`src/rtl/video_pkg.sv`:
```
// Shared constants for the VIP test pattern generator: packet types, pattern
// encodings, bar colour table and the generator FSM state type.
package video_pkg;

    localparam logic [3:0] VIP_TYPE_VIDEO     = 4'h0;
    localparam logic [3:0] VIP_TYPE_CTRL      = 4'hF;
    localparam logic [3:0] VIP_INTERLACE_PROG = 4'h3;

    localparam logic [1:0] PAT_BARS    = 2'd0;
    localparam logic [1:0] PAT_RAMP    = 2'd1;
    localparam logic [1:0] PAT_SOLID   = 2'd2;
    localparam logic [1:0] PAT_CHECKER = 2'd3;

    // Entry 0 is the leftmost bar; entries are packed highest index first.
    localparam logic [7:0][23:0] BAR_COLORS = {
        24'h000000, 24'h0000FF, 24'hFF0000, 24'hFF00FF,
        24'h00FF00, 24'h00FFFF, 24'hFFFF00, 24'hFFFFFF
    };

    typedef enum logic [2:0] {
        ST_IDLE,
        ST_CTRL_HDR,
        ST_CTRL_DATA,
        ST_VID_HDR,
        ST_PIXELS
    } tpg_state_t;

endpackage

```
`src/rtl/tpg_pixel_color.sv`:
```
// Combinational pixel colour lookup: maps the latched pattern and the raster
// position (only the bits each pattern needs) to a 24-bit {R,G,B} value.
module tpg_pixel_color
    import video_pkg::*;
#(
    parameter logic [23:0] SOLID_RGB = 24'h0000FF
) (
    input  logic [1:0]  pattern,
    input  logic [7:0]  x,
    input  logic        y_b5,
    input  logic [2:0]  bar_idx,
    output logic [23:0] rgb
);

    always_comb begin
        rgb = '0;
        case (pattern)
            PAT_BARS:  rgb = BAR_COLORS[bar_idx];
            PAT_RAMP:  rgb = {x, x, x};
            PAT_SOLID: rgb = SOLID_RGB;
            default:   rgb = (x[5] ^ y_b5) ? 24'hFFFFFF : 24'h000000;
        endcase
    end

endmodule

```
`src/rtl/video_tpg_gen24.sv`:
```
// 24-bit RGB Avalon-ST test pattern generator in VIP packet format: optional
// control packet, then one video packet per frame while enable is held.
module video_tpg_gen24
    import video_pkg::*;
#(
    parameter int unsigned H_ACTIVE  = 1920,
    parameter int unsigned V_ACTIVE  = 1080,
    parameter bit          SEND_CTRL = 1'b1,
    parameter logic [23:0] SOLID_RGB = 24'h0000FF
) (
    input  logic        clk,
    input  logic        reset,
    input  logic        enable,
    input  logic [1:0]  pattern_sel,
    output logic [23:0] dout_data,
    output logic        dout_startofpacket,
    output logic        dout_endofpacket,
    output logic        dout_valid,
    input  logic        dout_ready
);

    localparam logic [15:0] W16    = 16'(H_ACTIVE);
    localparam logic [15:0] H16    = 16'(V_ACTIVE);
    localparam logic [15:0] X_LAST = 16'(H_ACTIVE - 1);
    localparam logic [15:0] Y_LAST = 16'(V_ACTIVE - 1);
    // Narrow frames would give a zero bar width; clamp to one pixel.
    localparam int unsigned BW      = (H_ACTIVE / 8 == 0) ? 1 : H_ACTIVE / 8;
    localparam logic [15:0] BW_LAST = 16'(BW - 1);
    localparam tpg_state_t  FIRST_ST = SEND_CTRL ? ST_CTRL_HDR : ST_VID_HDR;

    tpg_state_t  state_q, state_n;
    logic [1:0]  beat_q;
    logic [15:0] x_q, y_q, bar_cnt_q;
    logic [2:0]  bar_idx_q;
    logic [1:0]  pat_q;
    logic        adv, last_x, last_y;
    logic [23:0] pix_rgb;
    logic [23:0] data_p0;
    logic        sop_p0, eop_p0, vld_p0;

    assign adv    = !dout_valid || dout_ready;
    assign last_x = (x_q == X_LAST);
    assign last_y = (y_q == Y_LAST);

    tpg_pixel_color #(.SOLID_RGB(SOLID_RGB)) u_color (
        .pattern (pat_q),
        .x       (x_q[7:0]),
        .y_b5    (y_q[5]),
        .bar_idx (bar_idx_q),
        .rgb     (pix_rgb)
    );

    always_ff @(posedge clk or posedge reset) begin
        if (reset) state_q <= ST_IDLE;
        else       state_q <= state_n;
    end

    // Stage 0: the beat the current state would present next.
    always_comb begin
        state_n = state_q;
        data_p0 = '0;
        sop_p0  = 1'b0;
        eop_p0  = 1'b0;
        vld_p0  = 1'b0;
        case (state_q)
            ST_IDLE: begin
                if (enable) state_n = FIRST_ST;
            end
            ST_CTRL_HDR: begin
                vld_p0  = 1'b1;
                sop_p0  = 1'b1;
                data_p0 = {20'h0, VIP_TYPE_CTRL};
                if (adv) state_n = ST_CTRL_DATA;
            end
            ST_CTRL_DATA: begin
                vld_p0 = 1'b1;
                case (beat_q)
                    2'd0:    data_p0 = {4'h0, W16[7:4], 4'h0, W16[11:8], 4'h0, W16[15:12]};
                    2'd1:    data_p0 = {4'h0, H16[11:8], 4'h0, H16[15:12], 4'h0, W16[3:0]};
                    default: data_p0 = {4'h0, VIP_INTERLACE_PROG, 4'h0, H16[3:0], 4'h0, H16[7:4]};
                endcase
                eop_p0 = (beat_q == 2'd2);
                if (adv && eop_p0) state_n = ST_VID_HDR;
            end
            ST_VID_HDR: begin
                vld_p0  = 1'b1;
                sop_p0  = 1'b1;
                data_p0 = {20'h0, VIP_TYPE_VIDEO};
                if (adv) state_n = ST_PIXELS;
            end
            ST_PIXELS: begin
                vld_p0  = 1'b1;
                data_p0 = pix_rgb;
                eop_p0  = last_x && last_y;
                // The EOP beat only leaves once accepted, so the next frame
                // cannot start early even if its state is chosen now.
                if (adv && eop_p0) state_n = enable ? FIRST_ST : ST_IDLE;
            end
            default: state_n = ST_IDLE;
        endcase
    end

    always_ff @(posedge clk or posedge reset) begin
        if (reset) begin
            beat_q    <= '0;
            x_q       <= '0;
            y_q       <= '0;
            bar_cnt_q <= '0;
            bar_idx_q <= '0;
            pat_q     <= '0;
        end else if (adv) begin
            case (state_q)
                ST_CTRL_DATA: beat_q <= (beat_q == 2'd2) ? 2'd0 : beat_q + 2'd1;
                ST_VID_HDR: begin
                    pat_q     <= pattern_sel;
                    x_q       <= '0;
                    y_q       <= '0;
                    bar_cnt_q <= '0;
                    bar_idx_q <= '0;
                end
                ST_PIXELS: begin
                    if (last_x) begin
                        x_q       <= '0;
                        y_q       <= last_y ? 16'd0 : y_q + 16'd1;
                        bar_cnt_q <= '0;
                        bar_idx_q <= '0;
                    end else begin
                        x_q       <= x_q + 16'd1;
                        bar_cnt_q <= (bar_cnt_q == BW_LAST) ? 16'd0 : bar_cnt_q + 16'd1;
                        if (bar_cnt_q == BW_LAST && bar_idx_q != 3'd7)
                            bar_idx_q <= bar_idx_q + 3'd1;
                    end
                end
                default: ;
            endcase
        end
    end

    // Stage 1: registered stream outputs, held while the sink stalls.
    always_ff @(posedge clk or posedge reset) begin
        if (reset) begin
            dout_data          <= '0;
            dout_startofpacket <= 1'b0;
            dout_endofpacket   <= 1'b0;
            dout_valid         <= 1'b0;
        end else if (adv) begin
            dout_data          <= data_p0;
            dout_startofpacket <= sop_p0;
            dout_endofpacket   <= eop_p0;
            dout_valid         <= vld_p0;
        end
    end

endmodule

```
`config.mk`:
```
export PLATFORM = asap7
export DESIGN_NAME = video_tpg_gen24
export DESIGN_NICKNAME = d
export VERILOG_FILES = /design/src/rtl/video_pkg.sv /design/src/rtl/tpg_pixel_color.sv /design/src/rtl/video_tpg_gen24.sv
export SDC_FILE = /design/constraint.sdc
export NUM_CORES = 1
export LEC_CHECK = 0
export ABC_AREA = 1
export BUFFER_PORTS_ARGS = -buffer_cell BUFx3_ASAP7_75t_R
export CAP_MARGIN = 20
export CORE_ASPECT_RATIO = 0.7
export CORE_MARGIN = 1.2
export CORE_UTILIZATION = 35
export CORNER = BC
export DETAILED_ROUTE_END_ITERATION = 6
export GPL_TIMING_DRIVEN = 0
export HOLD_SLACK_MARGIN = 8.0
export PLACE_DENSITY = 0.59
export SLEW_MARGIN = 25
export SYNTH_ARGS = -nofsm -noshare
export SYNTH_HDL_FRONTEND = slang
export SYNTH_SLANG_ARGS = --single-unit
```
`constraint.sdc`:
```
# times in ps, capacitances in fF
create_clock -name clk -period 340 [get_ports clk]
set_clock_uncertainty 10 [all_clocks]
set_input_delay 17 -clock clk [delete_from_list [all_inputs] [get_ports clk]]
set_output_delay 17 -clock clk [all_outputs]
set_load 2 [all_outputs]
```
Yosys cells after proc, flatten, opt, wreduce, memory -nomap -nowiden:

Memory sizes are Yosys's and may differ from the RTL's.
Index checks and enable logic that the tools add are counted.

* $lt $le $gt $ge: 1
* reduce and logical (&&, ||, !) cells: 18
* add/subtract/negate cells: 5
* bitwise logic cells: 1
* muxes and demuxes: 27
* equal/unequal tests: 19

Operator list (count)
* $pmux W24 S3: 2
* $pmux W16 S2: 3
* $mux W16: 5
* $add A16 B1 Y16 const B: 3
* $mux W24: 2
* $pmux W20 S2: 1
* $eq A16 B11 Y1 const B: 2
* $mux W3: 7
* $eq A16 B8 Y1 const B: 1
* $pmux W3 S5: 1
* $ne A2 B2 Y1 const B: 6
* $eq A3 B2 Y1 const B: 2
* $ne A3 B3 Y1 const B: 2
* $pmux W3 S2: 1
* $reduce_and A2 Y1: 3
* $reduce_and A3 Y1: 2
* $reduce_and A5 Y1: 1
* $eq A2 B1 Y1 const B: 2
* $eq A2 B2 Y1 const B: 2
* $logic_and A1 B1 Y1: 4
* $logic_not A2 Y1: 2
* $lt A3 B4 Y1 const B: 1
* $reduce_or A4 Y1: 1
* $add A3 B1 Y3 const B: 1
* 12 further kinds: 14

* output and inout port bits: 27
* input bits: 6
* register bits after elaboration: 85
* memories kept: 1
* bits in read-only memories: 192
* logic and storage cells: 83

Memories
* (name not given): words 8, width 24, rd ports 1, clocked after Yosys merged registers in 0, wr ports 0, RTL line tpg_pixel_color.sv:18 `PAT_BARS: rgb = BAR_COLORS[bar_idx];`

Longest topological paths before layout:

Gate-level depths: netlist of run 1.

* word-level depth: 5
* depth in mapped cells: 10
* depth with buffers taken out: 10

Cells and area by module:

From an unflattened synthesis of run 1, not the netlist that was laid out.

* cells, all modules: 608
* area total of the unflattened synthesis: 80.657 um^2

Modules (own cells, without submodules)
* video_tpg_gen24: cells an instance 565, area an instance 76.472 um^2, seq. area each 32.222 um^2, times used 1
* tpg_pixel_color: cells an instance 43, area an instance 4.184 um^2, seq. area each 0.000 um^2, times used 1

Least setup slack after synthesis of run 1:

No wires, ideal clock.

* path type: flip-flop to flip-flop
* start point: register y_q[0]
* end point: register y_q[12]
* buffers on the path: 0
* setup time: 15.2 ps
* clock period less this slack: 225.4 ps
* data arrival time: 200.2 ps
* setup slack: 114.6 ps
* cell stages (with the launch flop): 9
* data required time: 314.8 ps
* cell sequence: DFFASRHQNx1 -> NOR2x1 -> NAND2x1 -> NOR2x1 -> NAND2x1 -> INVx1 -> AOI21x1 -> OAI21x1 -> OAI21x1

* word-level cells in the longest chain between the ends: 4
* elaborated cells between the ends (all ways): 5
* classes of those cells: 1 x add/sub; 1 x eq/ne; 3 x mux

RTL lines
* from (decl): RTL line video_tpg_gen24.sv:33 `logic [15:0] x_q, y_q, bar_cnt_q;`
* from (signal assigned): RTL line video_tpg_gen24.sv:124 `y_q <= last_y ? 16'd0 : y_q + 16'd1;`
* $add A16 B1 Y16 or $eq A16 B11 Y1 (tied branches): RTL line video_tpg_gen24.sv:124, video_tpg_gen24.sv:43
* $mux W16 *: RTL line video_tpg_gen24.sv:124
* $mux W16 *: RTL line video_tpg_gen24.sv:122 `if (last_x) begin`
* $pmux W16 S2 *: RTL line video_tpg_gen24.sv:112 `case (state_q)`

Every way passes the cells marked *; elsewhere a longest branch is shown, timed or not. The select of a mux whose other input is x is not followed.
A chain may end at the register's enable or synchronous reset.

Worst setup path after layout of run 1:

* start point: register state_q[0]
* end point: register bar_cnt_q[3]

* word-level cells in the longest chain between the ends: 3
* elaborated cells between the ends (all ways): 5
* classes of those cells: 2 x eq/ne; 1 x mux; 2 x reduce/logical

RTL lines
* from (decl): RTL line video_tpg_gen24.sv:31 `tpg_state_t state_q, state_n;`
* from (signal assigned): RTL line video_tpg_gen24.sv:55 `else state_q <= state_n;`
* $eq A3 B3 Y1 or $eq A3 B2 Y1 (tied branches): RTL line video_tpg_gen24.sv:112
* $reduce_bool A2 Y1 (no line)
* $reduce_and A2 Y1 (no line)
* to (signal assigned): RTL line video_tpg_gen24.sv:129 `bar_cnt_q <= (bar_cnt_q == BW_LAST) ? 16'd0 : bar_cnt_q + 16'd1;`
* to (decl): RTL line video_tpg_gen24.sv:33

Parallel ways exist; a longest one is shown, timed or not.

==> impl_metrics.ini, run 1 <==
[run_status]
outcome = finished clean

[sta]
hold_violations = 0
max-slew-margin-rel_pct = 73.13
tightest_slew_ps = 85.97
drv_slew = 0
fin_crit_ps = 254.1
rsz0062_at_grt = false
finalSetupViolCount = 0
tns_ps = 0
fin_crit_sh_pct = 74.73
fmax_ghz = 3.936

[critical_path]
critPathCaptureType = register
arrival_ps = 281
crit_type = register to register
cp_slowest_stage_delay_ps = 57
r2r_start = state_q[0]
crit_slowest_cell = DFFASRHQNx1
critical_path_required_ps = 366
start_kind = register
r2r-end = bar_cnt_q[3]
path_max_fanout = 10
r2r_slack_ps = 86
crit_chain = AND2x4 > NAND2x2 > AOI21x1 > NAND2x1 > NOR2x1 > NOR2x2 > BUFx3 > AND3x1
r2r_cells = 8

[clock_network]
cts_tree = done
clk_pin_slew_ps = 22
cts.htree.levels = 3
clkLatencyLatePin_ps = 50
clockRootBuffer = BUFx4
cts_setup_buffers = 0
clockBufferDepth = 2
cts_sinks = 85
cts_made_buffers = 9

[worst_hold_path]
hold_end = state_q[0]
hold_depth = 6
hold_start = enable
hold_class = input port to register

[logic_synthesis]
yosys_warnings = 1
ys_ff_latch = 85
synth_area_um2 = 79.18
synth.distinct_cells = 28
synth-seq-area-share_pct = 40.69
syn_area_per_cell_um2 = 0.1261
synth_cells = 628

[die]
io_pins = 33
die_width_um = 20.38
start_util_pct = 35.56
dieArea_um2 = 305.3
rows = 46
fp.coreArea_um2 = 222.7
die_y_um = 14.98

[place]
place_area_um2 = 89.01
place_congestion = 0.5410
dp_hpwl_um = 1122
portBuffers = 32

[detailed_routing]
drt_pass1_iterations = 3
drtIter0Drc = 123
ant_nets = 0
wl_per_cell_um = 1.714
drc = 0
vias = 5404
finalWirelength_um = 1491
via_per_inst = 6.211

[global_routing]
grt_max_degree = 39
grt_pass1_vias = 4799
grt_usage_pct = 6.120
grt_pass1_wl_um = 2411
overflow = 0

[cells_and_area]
final_cell_area_um2 = 91.90
multi_input_area_um2 = 40.23
insertedDiodeCount = 0
drive_gt1_share_pct = 18.89
fillers = 1193
syn2layout_area_growth_pct = 16.06
seqCellArea_um2 = 32.22
nets = 779

[job]
cap_violations = 0

[power_and_ir_drop]
p_per_area_mw_per_mm2 = 14780
power.total_w = 0.001358
peakVddDrop_uv = 3881
cellLeakagePower_nw = 45.78
-- timing repair --
item | CTS | global route
hold buffers | 16 | 0
resized for setup | 0 | 0
hold endpoints to repair | 89 | 0
-- power breakdown --
group          internal [W]  switching [W]  total [W]
clock             0.0000984       0.000145   0.000244
combinational      0.000287       0.000405   0.000692
sequential         0.000361      0.0000615   0.000423
-- cell usage in the layout (no fill, tap or decap), types with 2 or more instances in the layout --
cell and n:
AND2x2 23, AND3x1 29, AND4x1 4, AO21x1 76, AOI211x1 3, AOI21x1 21, BUFx16f 2, BUFx2 32
BUFx3 37, BUFx4 9, DFFASRHQNx1 85, INVx1 107, INVx2 3, INVx5 4, NAND2x1 79, NAND2x2 2
NAND3x1 13, NOR2x1 82, NOR2x2 3, NOR3x1 6, OA21x2 17, OAI21x1 32, OR2x2 2, OR4x1 9
TIEHIx1 85, XNOR2x2 2, XOR2x2 4
-- cell type report --
type | instances | area share, %
Multi-Input combinational cell | 409 | 43.77
Tie cell | 85 | 4.046
Buffer | 22 | 1.951
Inverter | 111 | 5.363
Clock buffer | 11 | 1.333
Clock inverter | 5 | 0.5394
Tap cell | 92 | 2.919
Timing Repair Buffer | 50 | 5.013
Sequential cell | 85 | 35.06
-- metal layers --
layer | share of wire (%) | vias to the layer above | track usage (%) | wire length, um
M1 | - | 2186 | - | -
M5 | 1.3 | 0 | 1.224 | 20
M6 | 0 | 0 | 0 | 0
M3 | 43 | 188 | 10.49 | 645
M4 | 6.9 | 21 | 1.753 | 103
M2 | 48 | 3009 | 16.62 | 722
M7 | 0 | - | 0 | 0
-- kinds of logic (layout without fill, tap and decap cells) --
group | count (synthesis) | after routing | synth area share [%]
AOI/OAI and AO/OA | 150 | 150 | 19.20
and+or+nand+nor | 253 | 253 | 30.38
DFF | 85 | 85 | 40.69
buffers and inverters | 133 | 199 | 8.451
xor gates and xnor gates | 6 | 6 | 1.215
other | 1 | 85 | 0.05524
-- cell usage after synthesis --
cell,count,area (um^2)
AND2x2,23,2.012
AND2x4,1,0.1458
AND3x1,29,2.537
AND4x1,4,0.4082
AO21x1,76,6.648
AOI211x1,3,0.5249
AOI21x1,21,2.449
BUFx2,15,1.094
BUFx3,5,0.4374
BUFx4f,1,0.1166
BUFx6f,1,0.1458
DFFASRHQNx1,85,32.22
INVx1,108,4.724
INVx2,3,0.1750
NAND2x1,79,6.911
NAND2x2,2,0.2916
NAND3x1,13,2.085
NOR2x1,82,7.173
NOR2x2,3,0.4374
NOR3x1,6,0.9623
OA211x2,1,0.1166
OA21x2,17,1.735
OAI21x1,32,3.732
OR2x2,2,0.1750
OR4x1,9,0.9185
TIEHIx1,1,0.04374
XNOR2x2,2,0.3208
XOR2x2,4,0.6415
-- worst max-delay path by stage --
stage                           from           end  cells after the start
final                     state_q[0]  bar_cnt_q[3]                      8
after global routing          y_q[0]       y_q[12]                      8
after detailed placement  state_q[0]  bar_cnt_q[4]                      8
after CTS                 state_q[0]  bar_cnt_q[4]                      8
after global placement    state_q[0]  bar_cnt_q[3]                      8
after floorplan               y_q[0]       y_q[12]                      8
-- registers in the layout, indices dropped and copies added, names as in the netlist --
register / cells
state_q: 3
bar_idx_q: 3
x_q: 16
pat_q: 2
beat_q: 2
bar_cnt_q: 16
y_q: 16
dout_valid: 1
dout_startofpacket: 1
dout_data: 24
dout_endofpacket: 1
-- critical path, delay by kind of cell, from the launching register on --
family	cells	cell delay, ps
flops	1	57
buf+inv	1	23
simple gates	6	121
compound gates	1	24
-- per-stage QoR --
stage / setup WS, ps / hold slack (ps) / instances / util (%)
finish: 85.90 / 12.49 / 870 / 41.27
global route: 77.81 / 11.96 / 870 / 41.27
CTS: 85.89 / 11.94 / 870 / 41.27
detailed placement: 89.74 / 14.41 / 838 / 39.98
global placement: 89.37 / 21.06 / 836 / 39.67
floorplan: 114.6 / 9.920 / 712 / -
Note: power is estimated with default switching activity, not from simulation.
==> run 2: changes to the inputs <==
--- a/config.mk
+++ b/config.mk
@@ -15,7 +15,7 @@
 export DETAILED_ROUTE_END_ITERATION = 6
 export GPL_TIMING_DRIVEN = 0
 export HOLD_SLACK_MARGIN = 8.0
-export PLACE_DENSITY = 0.59
+export PLACE_DENSITY = 0.61
 export SLEW_MARGIN = 25
 export SYNTH_ARGS = -nofsm -noshare
 export SYNTH_HDL_FRONTEND = slang
==> constraint.sdc (replaced) <==
# times in ps, capacitances in fF
create_clock -name clk -period 230 [get_ports clk]
set_clock_uncertainty 10 [all_clocks]
set_input_delay 11.5 -clock clk [delete_from_list [all_inputs] [get_ports clk]]
set_output_delay 11.5 -clock clk [all_outputs]
set_load 2 [all_outputs]
==> impl_metrics.ini, run 2 (same netlist as run 1, synthesis figures left out) <==
[cells_and_area]
syn2layout_area_growth_pct = 20.71
nets = 810
final_cell_area_um2 = 95.59
drive_gt1_share_pct = 23.02
largest_register_ff_count = 24
mostFrequentLayoutCells = INVx1, DFFASRHQNx1, TIEHIx1
final_common_cell = INVx1
regMostFlops = dout_data
insertedDiodeCount = 0
post-route-util_pct = 42.93
fin_cells = 900

[global_routing]
overflow = 0
grt_max_degree = 36
use_m2_pct = 16.47
grt_usage_pct = 6.184
gr-usage-m4_pct = 1.920
grt_busiest_layer = M2
use_m3_pct = 10.88
grt_pass1_vias = 4968
grt_pass1_wl_um = 2453

[job]
cap_violations = 0

[critical_path]
crit_slowest_cell = DFFASRHQNx1
r2r_cells = 9
crit_family = simple AND/OR/NAND/NOR gates
cp.depth = 9
path_max_fanout = 11
crit_path_start = state_q[0]
crit_type = register to register
path_buf_inv = 3
critical_path_required_ps = 255
cp_slowest_stage_delay_ps = 45
arrival_ps = 251
r2r_slack_ps = 4
start_kind = register
worstSetupEndpoint = bar_cnt_q[4]
r2r_start = state_q[0]
critPathCaptureType = register
r2r-end = bar_cnt_q[4]
crit_chain = BUFx3 > AND2x4 > NAND2x2 > AOI21x1 > INVx2 > AOI21x1 > BUFx3 > NOR2x2 > AND3x1

[sta]
fin_ws_ps = 4.064
fin_crit_ps = 225.9
max-slew-margin-rel_pct = 74.59
hold_violations = 0
fmax_ghz = 4.426
rsz0062_at_grt = true
holdWs_ps = 9.898
tightest_slew_ps = 81.33
drv_slew = 0
fin_crit_sh_pct = 98.23
finalSetupViolCount = 0

[place]
place_congestion = 0.5364
place_ws_ps = -20.71
place_area_um2 = 89.01
dp_cells = 838
dp_hpwl_um = 1117
portBuffers = 32

[clock_network]
cts.htree.levels = 3
cts_made_buffers = 9
clockRootBuffer = BUFx4
cts_tree = done
clk_pin_slew_ps = 21
clkLatencyLatePin_ps = 49
cts_sinks = 85
clockBufferDepth = 2

[die]
dieArea_um2 = 305.3
die_width_um = 20.38
start_util_pct = 35.56
rows = 46
die_y_um = 14.98
io_pins = 33
fp.coreArea_um2 = 222.7

[detailed_routing]
drc = 0
drt_pass1_iterations = 4
dr_wl_m4_um = 119
ant_nets = 0
wl_m3_um = 666
vias = 5595
drtIter0Drc = 113
wl_m2_um = 711
via_per_inst = 6.217
wl_per_cell_um = 1.687
finalWirelength_um = 1518

[power_and_ir_drop]
peakVddDrop_uv = 6266
cellLeakagePower_nw = 50.50
p_per_area_mw_per_mm2 = 22310

[worst_hold_path]
hold_class = input port to async pin

[run_status]
outcome = finished clean
run 2: cell count changes in the layout (fill, tap and decap cells not counted), sizes merged:
| cell | change |
|---|---|
| INV | -1 |
| BUF | +31 |
run 2: tightest hold or removal path: cells and delay by family:
family / cells / cell delay [ps]
buf+inv: 6 / 82
run 2: layout make-up:
type                       count  area (um^2)
tap                           92        2.683
multi-input combinational    409        40.71
tie                           85        3.718
inverter                     111        4.957
clock inverter                 4       0.3645
clock buffer                  11        1.385
sequential                    85        32.22
fill                        1194        127.1
buffer                        21        1.983
timing repair buffer          82        7.567
run 2: worst min path at each step:
| stage | depth (start not counted) | slack, ps | to |
|---|---|---|---|
| after floorplan | 1 | 4 | pat_q[0] |
| after global placement | 2 | 15 | pat_q[1] |
| after detailed placement | 2 | 10 | dout_data[6] |
| after CTS | 6 | 8 | state_q[0] |
| after global routing | 6 | 8 | pat_q[1] |
| final | 6 | 10 | dout_data[6] |
run 2: repair_timing:
| action | 4_1_cts | 5_1_grt |
|---|---|---|
| cloned | 0 | 1 |
| setup buffers | 20 | 11 |
| setup endpoints to repair | 47 | 35 |
| hold buffers | 15 | 1 |
| gates resized for setup | 9 | 8 |
| pin swaps | 8 | 13 |
| hold endpoints to repair | 60 | 1 |
run 2: routing by layer:
metal / up-vias / part of all wire [%]
M7: - / 0.066
M6: 2 / 0
M5: 2 / 1.3
M4: 26 / 7.8
M3: 205 / 44
M2: 3114 / 47
M1: 2246 / -
run 2: power breakdown:
group	internal [W]	switching (W)
Combinational	0.000508	0.000638
Sequential	0.000534	0.0000841
Clock	0.000164	0.000204
Total	0.00121	0.000927
run 2: per-stage QoR:
stage | TNS (ps) | total power (W)
floorplan | 0 | 0.001462
global placement | -982.4 | 0.001648
detailed placement | -652.5 | 0.001658
CTS | 0 | 0.002101
global route | -15.51 | 0.002221
finish | 0 | 0.002133
==> run 3: changes to the inputs <==
--- a/config.mk
+++ b/config.mk
@@ -5,7 +5,6 @@
 export SDC_FILE = /design/constraint.sdc
 export NUM_CORES = 1
 export LEC_CHECK = 0
-export ABC_AREA = 1
 export BUFFER_PORTS_ARGS = -buffer_cell BUFx3_ASAP7_75t_R
 export CAP_MARGIN = 20
 export CORE_ASPECT_RATIO = 0.7
==> impl_metrics.ini, run 3 <==
[logic_synthesis]
synth_top_area_cell = DFFASRHQNx1
ys_top_cells_by_area = DFFASRHQNx1, OAI21x1, AND3x1, INVx1, NAND2x1
syn_area_per_cell_um2 = 0.1495
yosysTopAreaCellShare_pct = 48.66
yosysMostFrequentCell = DFFASRHQNx1
ys_ff_latch = 85
ys_dominant_reg_cell = DFFASRHQNx1
synth_area_um2 = 66.22
synth_cells = 443
synth.distinct_cells = 34
yosys_warnings = 1
synthArstFlopShare_pct = 100.0
synth-seq-area-share_pct = 48.66
yosys-top-cells-count = DFFASRHQNx1, INVx1, OAI21x1

[die]
start_util_pct = 35.69
die_width_um = 18.84
die_y_um = 13.91
fp.coreArea_um2 = 185.5
dieArea_um2 = 262.0
io_pins = 33
rows = 42

[critical_path]
arrival_ps = 258
critical_path_required_ps = 256
start_kind = register
critPathCaptureType = register
cp_slowest_stage_delay_ps = 51
crit_slowest_cell = DFFASRHQNx1
crit_chain = OR4x1 > NOR2x1 > AOI21x1 > OR5x1 > XOR2x2 > AND2x2
crit_type = register to register
path_max_fanout = 8

[sta]
finalSetupViolCount = 2
holdWs_ps = 10.48
drv_slew = 0
fmax_ghz = 4.306
tightest_slew_ps = 148.4
fin_ws_ps = -2.223
hold_violations = 0
fin_crit_sh_pct = 101.0
rsz0062_at_grt = true
max-slew-margin-rel_pct = 53.62
fin_crit_ps = 232.2

[cells_and_area]
insertedDiodeCount = 0
mostFrequentLayoutCells = DFFASRHQNx1, TIEHIx1, BUFx3
syn2layout_area_growth_pct = 23.76
post-route-util_pct = 44.17
regMostFlops = dout_data
nets = 630
largest_register_ff_count = 24
drive_gt1_share_pct = 32.17
fillers = 932
final_cell_area_um2 = 81.95

[run_status]
outcome = finished with violations
violations = negative setup slack

[detailed_routing]
via_per_inst = 6.949
wl_m2_um = 595
finalWirelength_um = 1367
drc = 0
dr_wl_m4_um = 156
wl_m3_um = 596
drtIter0Drc = 153
ant_nets = 0
wl_per_cell_um = 1.920
drt_pass1_iterations = 4
vias = 4948

[clock_network]
cts_tree = done
clockRootBuffer = BUFx4
cts_sinks = 85
clockBufferDepth = 2
clkLatencyLatePin_ps = 49
clk_pin_slew_ps = 20
cts_made_buffers = 9
cts.htree.levels = 3

[power_and_ir_drop]
p_per_area_mw_per_mm2 = 19750
peakVddDrop_uv = 10550
cellLeakagePower_nw = 43.36

[place]
dp_hpwl_um = 955.1
place_area_um2 = 75.64
portBuffers = 32
place_congestion = 0.5323

[job]
cap_violations = 0

[worst_hold_path]
hold_class = input port to async pin

[global_routing]
grt_max_degree = 44
grt_usage_pct = 6.360
grt_pass1_wl_um = 2213
overflow = 0
grt_pass1_vias = 4357
-- run 3: cell types whose count changed after synthesis, moves of 12 or more --
cell / before / now
AO21x1: 76 / 13
AO32x1: 0 / 13
AOI21x1: 21 / 3
INVx1: 108 / 48
NAND2x1: 79 / 24
NAND3x1: 13 / 1
NOR2x1: 82 / 8
OR3x1: 0 / 22
-- run 3: what timing repair did --
action | in CTS | in global routing
setup buffers | 37 | 5
pin swaps | 15 | 15
setup endpoints to repair | 43 | 22
hold buffers | 18 | 0
resized for setup | 14 | 7
endpoints found under the hold margin | 64 | 0
-- run 3: cell families (layout without fill, tap and decap cells) --
group,count (synthesis),after routing,synth area share (%)
xor gates and xnor gates,17,17,4.139
and+or+nand+nor,167,167,23.49
buffers and inverters,79,180,7.266
other,1,85,0.06605
DFF,85,85,48.66
AOI/OAI and AO/OA,94,94,16.38
-- run 3: where the power goes --
part	internal (W)	total [W]	switching (W)	leakage, nW
Clock	0.000155	0.000348	0.000193	1.27
Sequential	0.000582	0.000653	0.0000708	9.55
Combinational	0.000310	0.000617	0.000307	32.5
-- run 3: metrics by stage --
step / worst slack (ps) / cells / power [W] / setup TNS [ps]
floorplan: -10.58 / 527 / 0.001133 / -19.40
global placement: -21.33 / 643 / 0.001259 / -430.5
detailed placement: -21.47 / 644 / 0.001263 / -340.8
CTS: -0.8487 / 713 / 0.001653 / -1.495
global route: -5.903 / 712 / 0.001676 / -14.33
finish: -2.223 / 712 / 0.001618 / -2.304
-- run 3: metal layers --
metal | track usage, % | up-vias | share of wire (%)
M1 | - | 1826 | -
M2 | 17.42 | 2754 | 44
M3 | 10.79 | 338 | 44
M4 | 2.077 | 30 | 11
M5 | 0.9921 | 0 | 1.4
M6 | 0 | 0 | 0
M7 | 0 | - | 0
-- run 3: final cells by class --
class | instances | area (um^2) | area share [%]
flip-flops and latches | 85 | 32.22 | 39.32
multi-input cells | 278 | 29.28 | 35.72
repair buffers | 93 | 8.252 | 10.07
tie cells | 85 | 3.718 | 4.537
well taps | 84 | 2.449 | 2.989
plain buffers | 24 | 2.231 | 2.722
inverters | 48 | 2.172 | 2.651
clock buffers | 12 | 1.400 | 1.708
clock inverters | 3 | 0.2333 | 0.2846
-- run 3: final timing paths --
check | from | end | slack (ps) | cells past startpoint
min in group clk | pattern_sel[1] | pat_q[1] | 12 | 6
max reg2reg | x_q[2] | y_q[12] | -2 | 6
min reg2reg | beat_q[1] | beat_q[1] | 30 | 1
min | reset | y_q[9] | 10 | 7
max in group asynchronous | reset | dout_data[0] | 130 | 7
max | x_q[2] | y_q[12] | -2 | 6
-- run 3: worst max-delay path, delay by kind of cell, from the launching register on --
kind	cells	cell delay, ps
AOI/OAI and AO/OA	1	21
xor gates and xnor gates	1	28
DFF	1	51
and+or+nand+nor	4	108
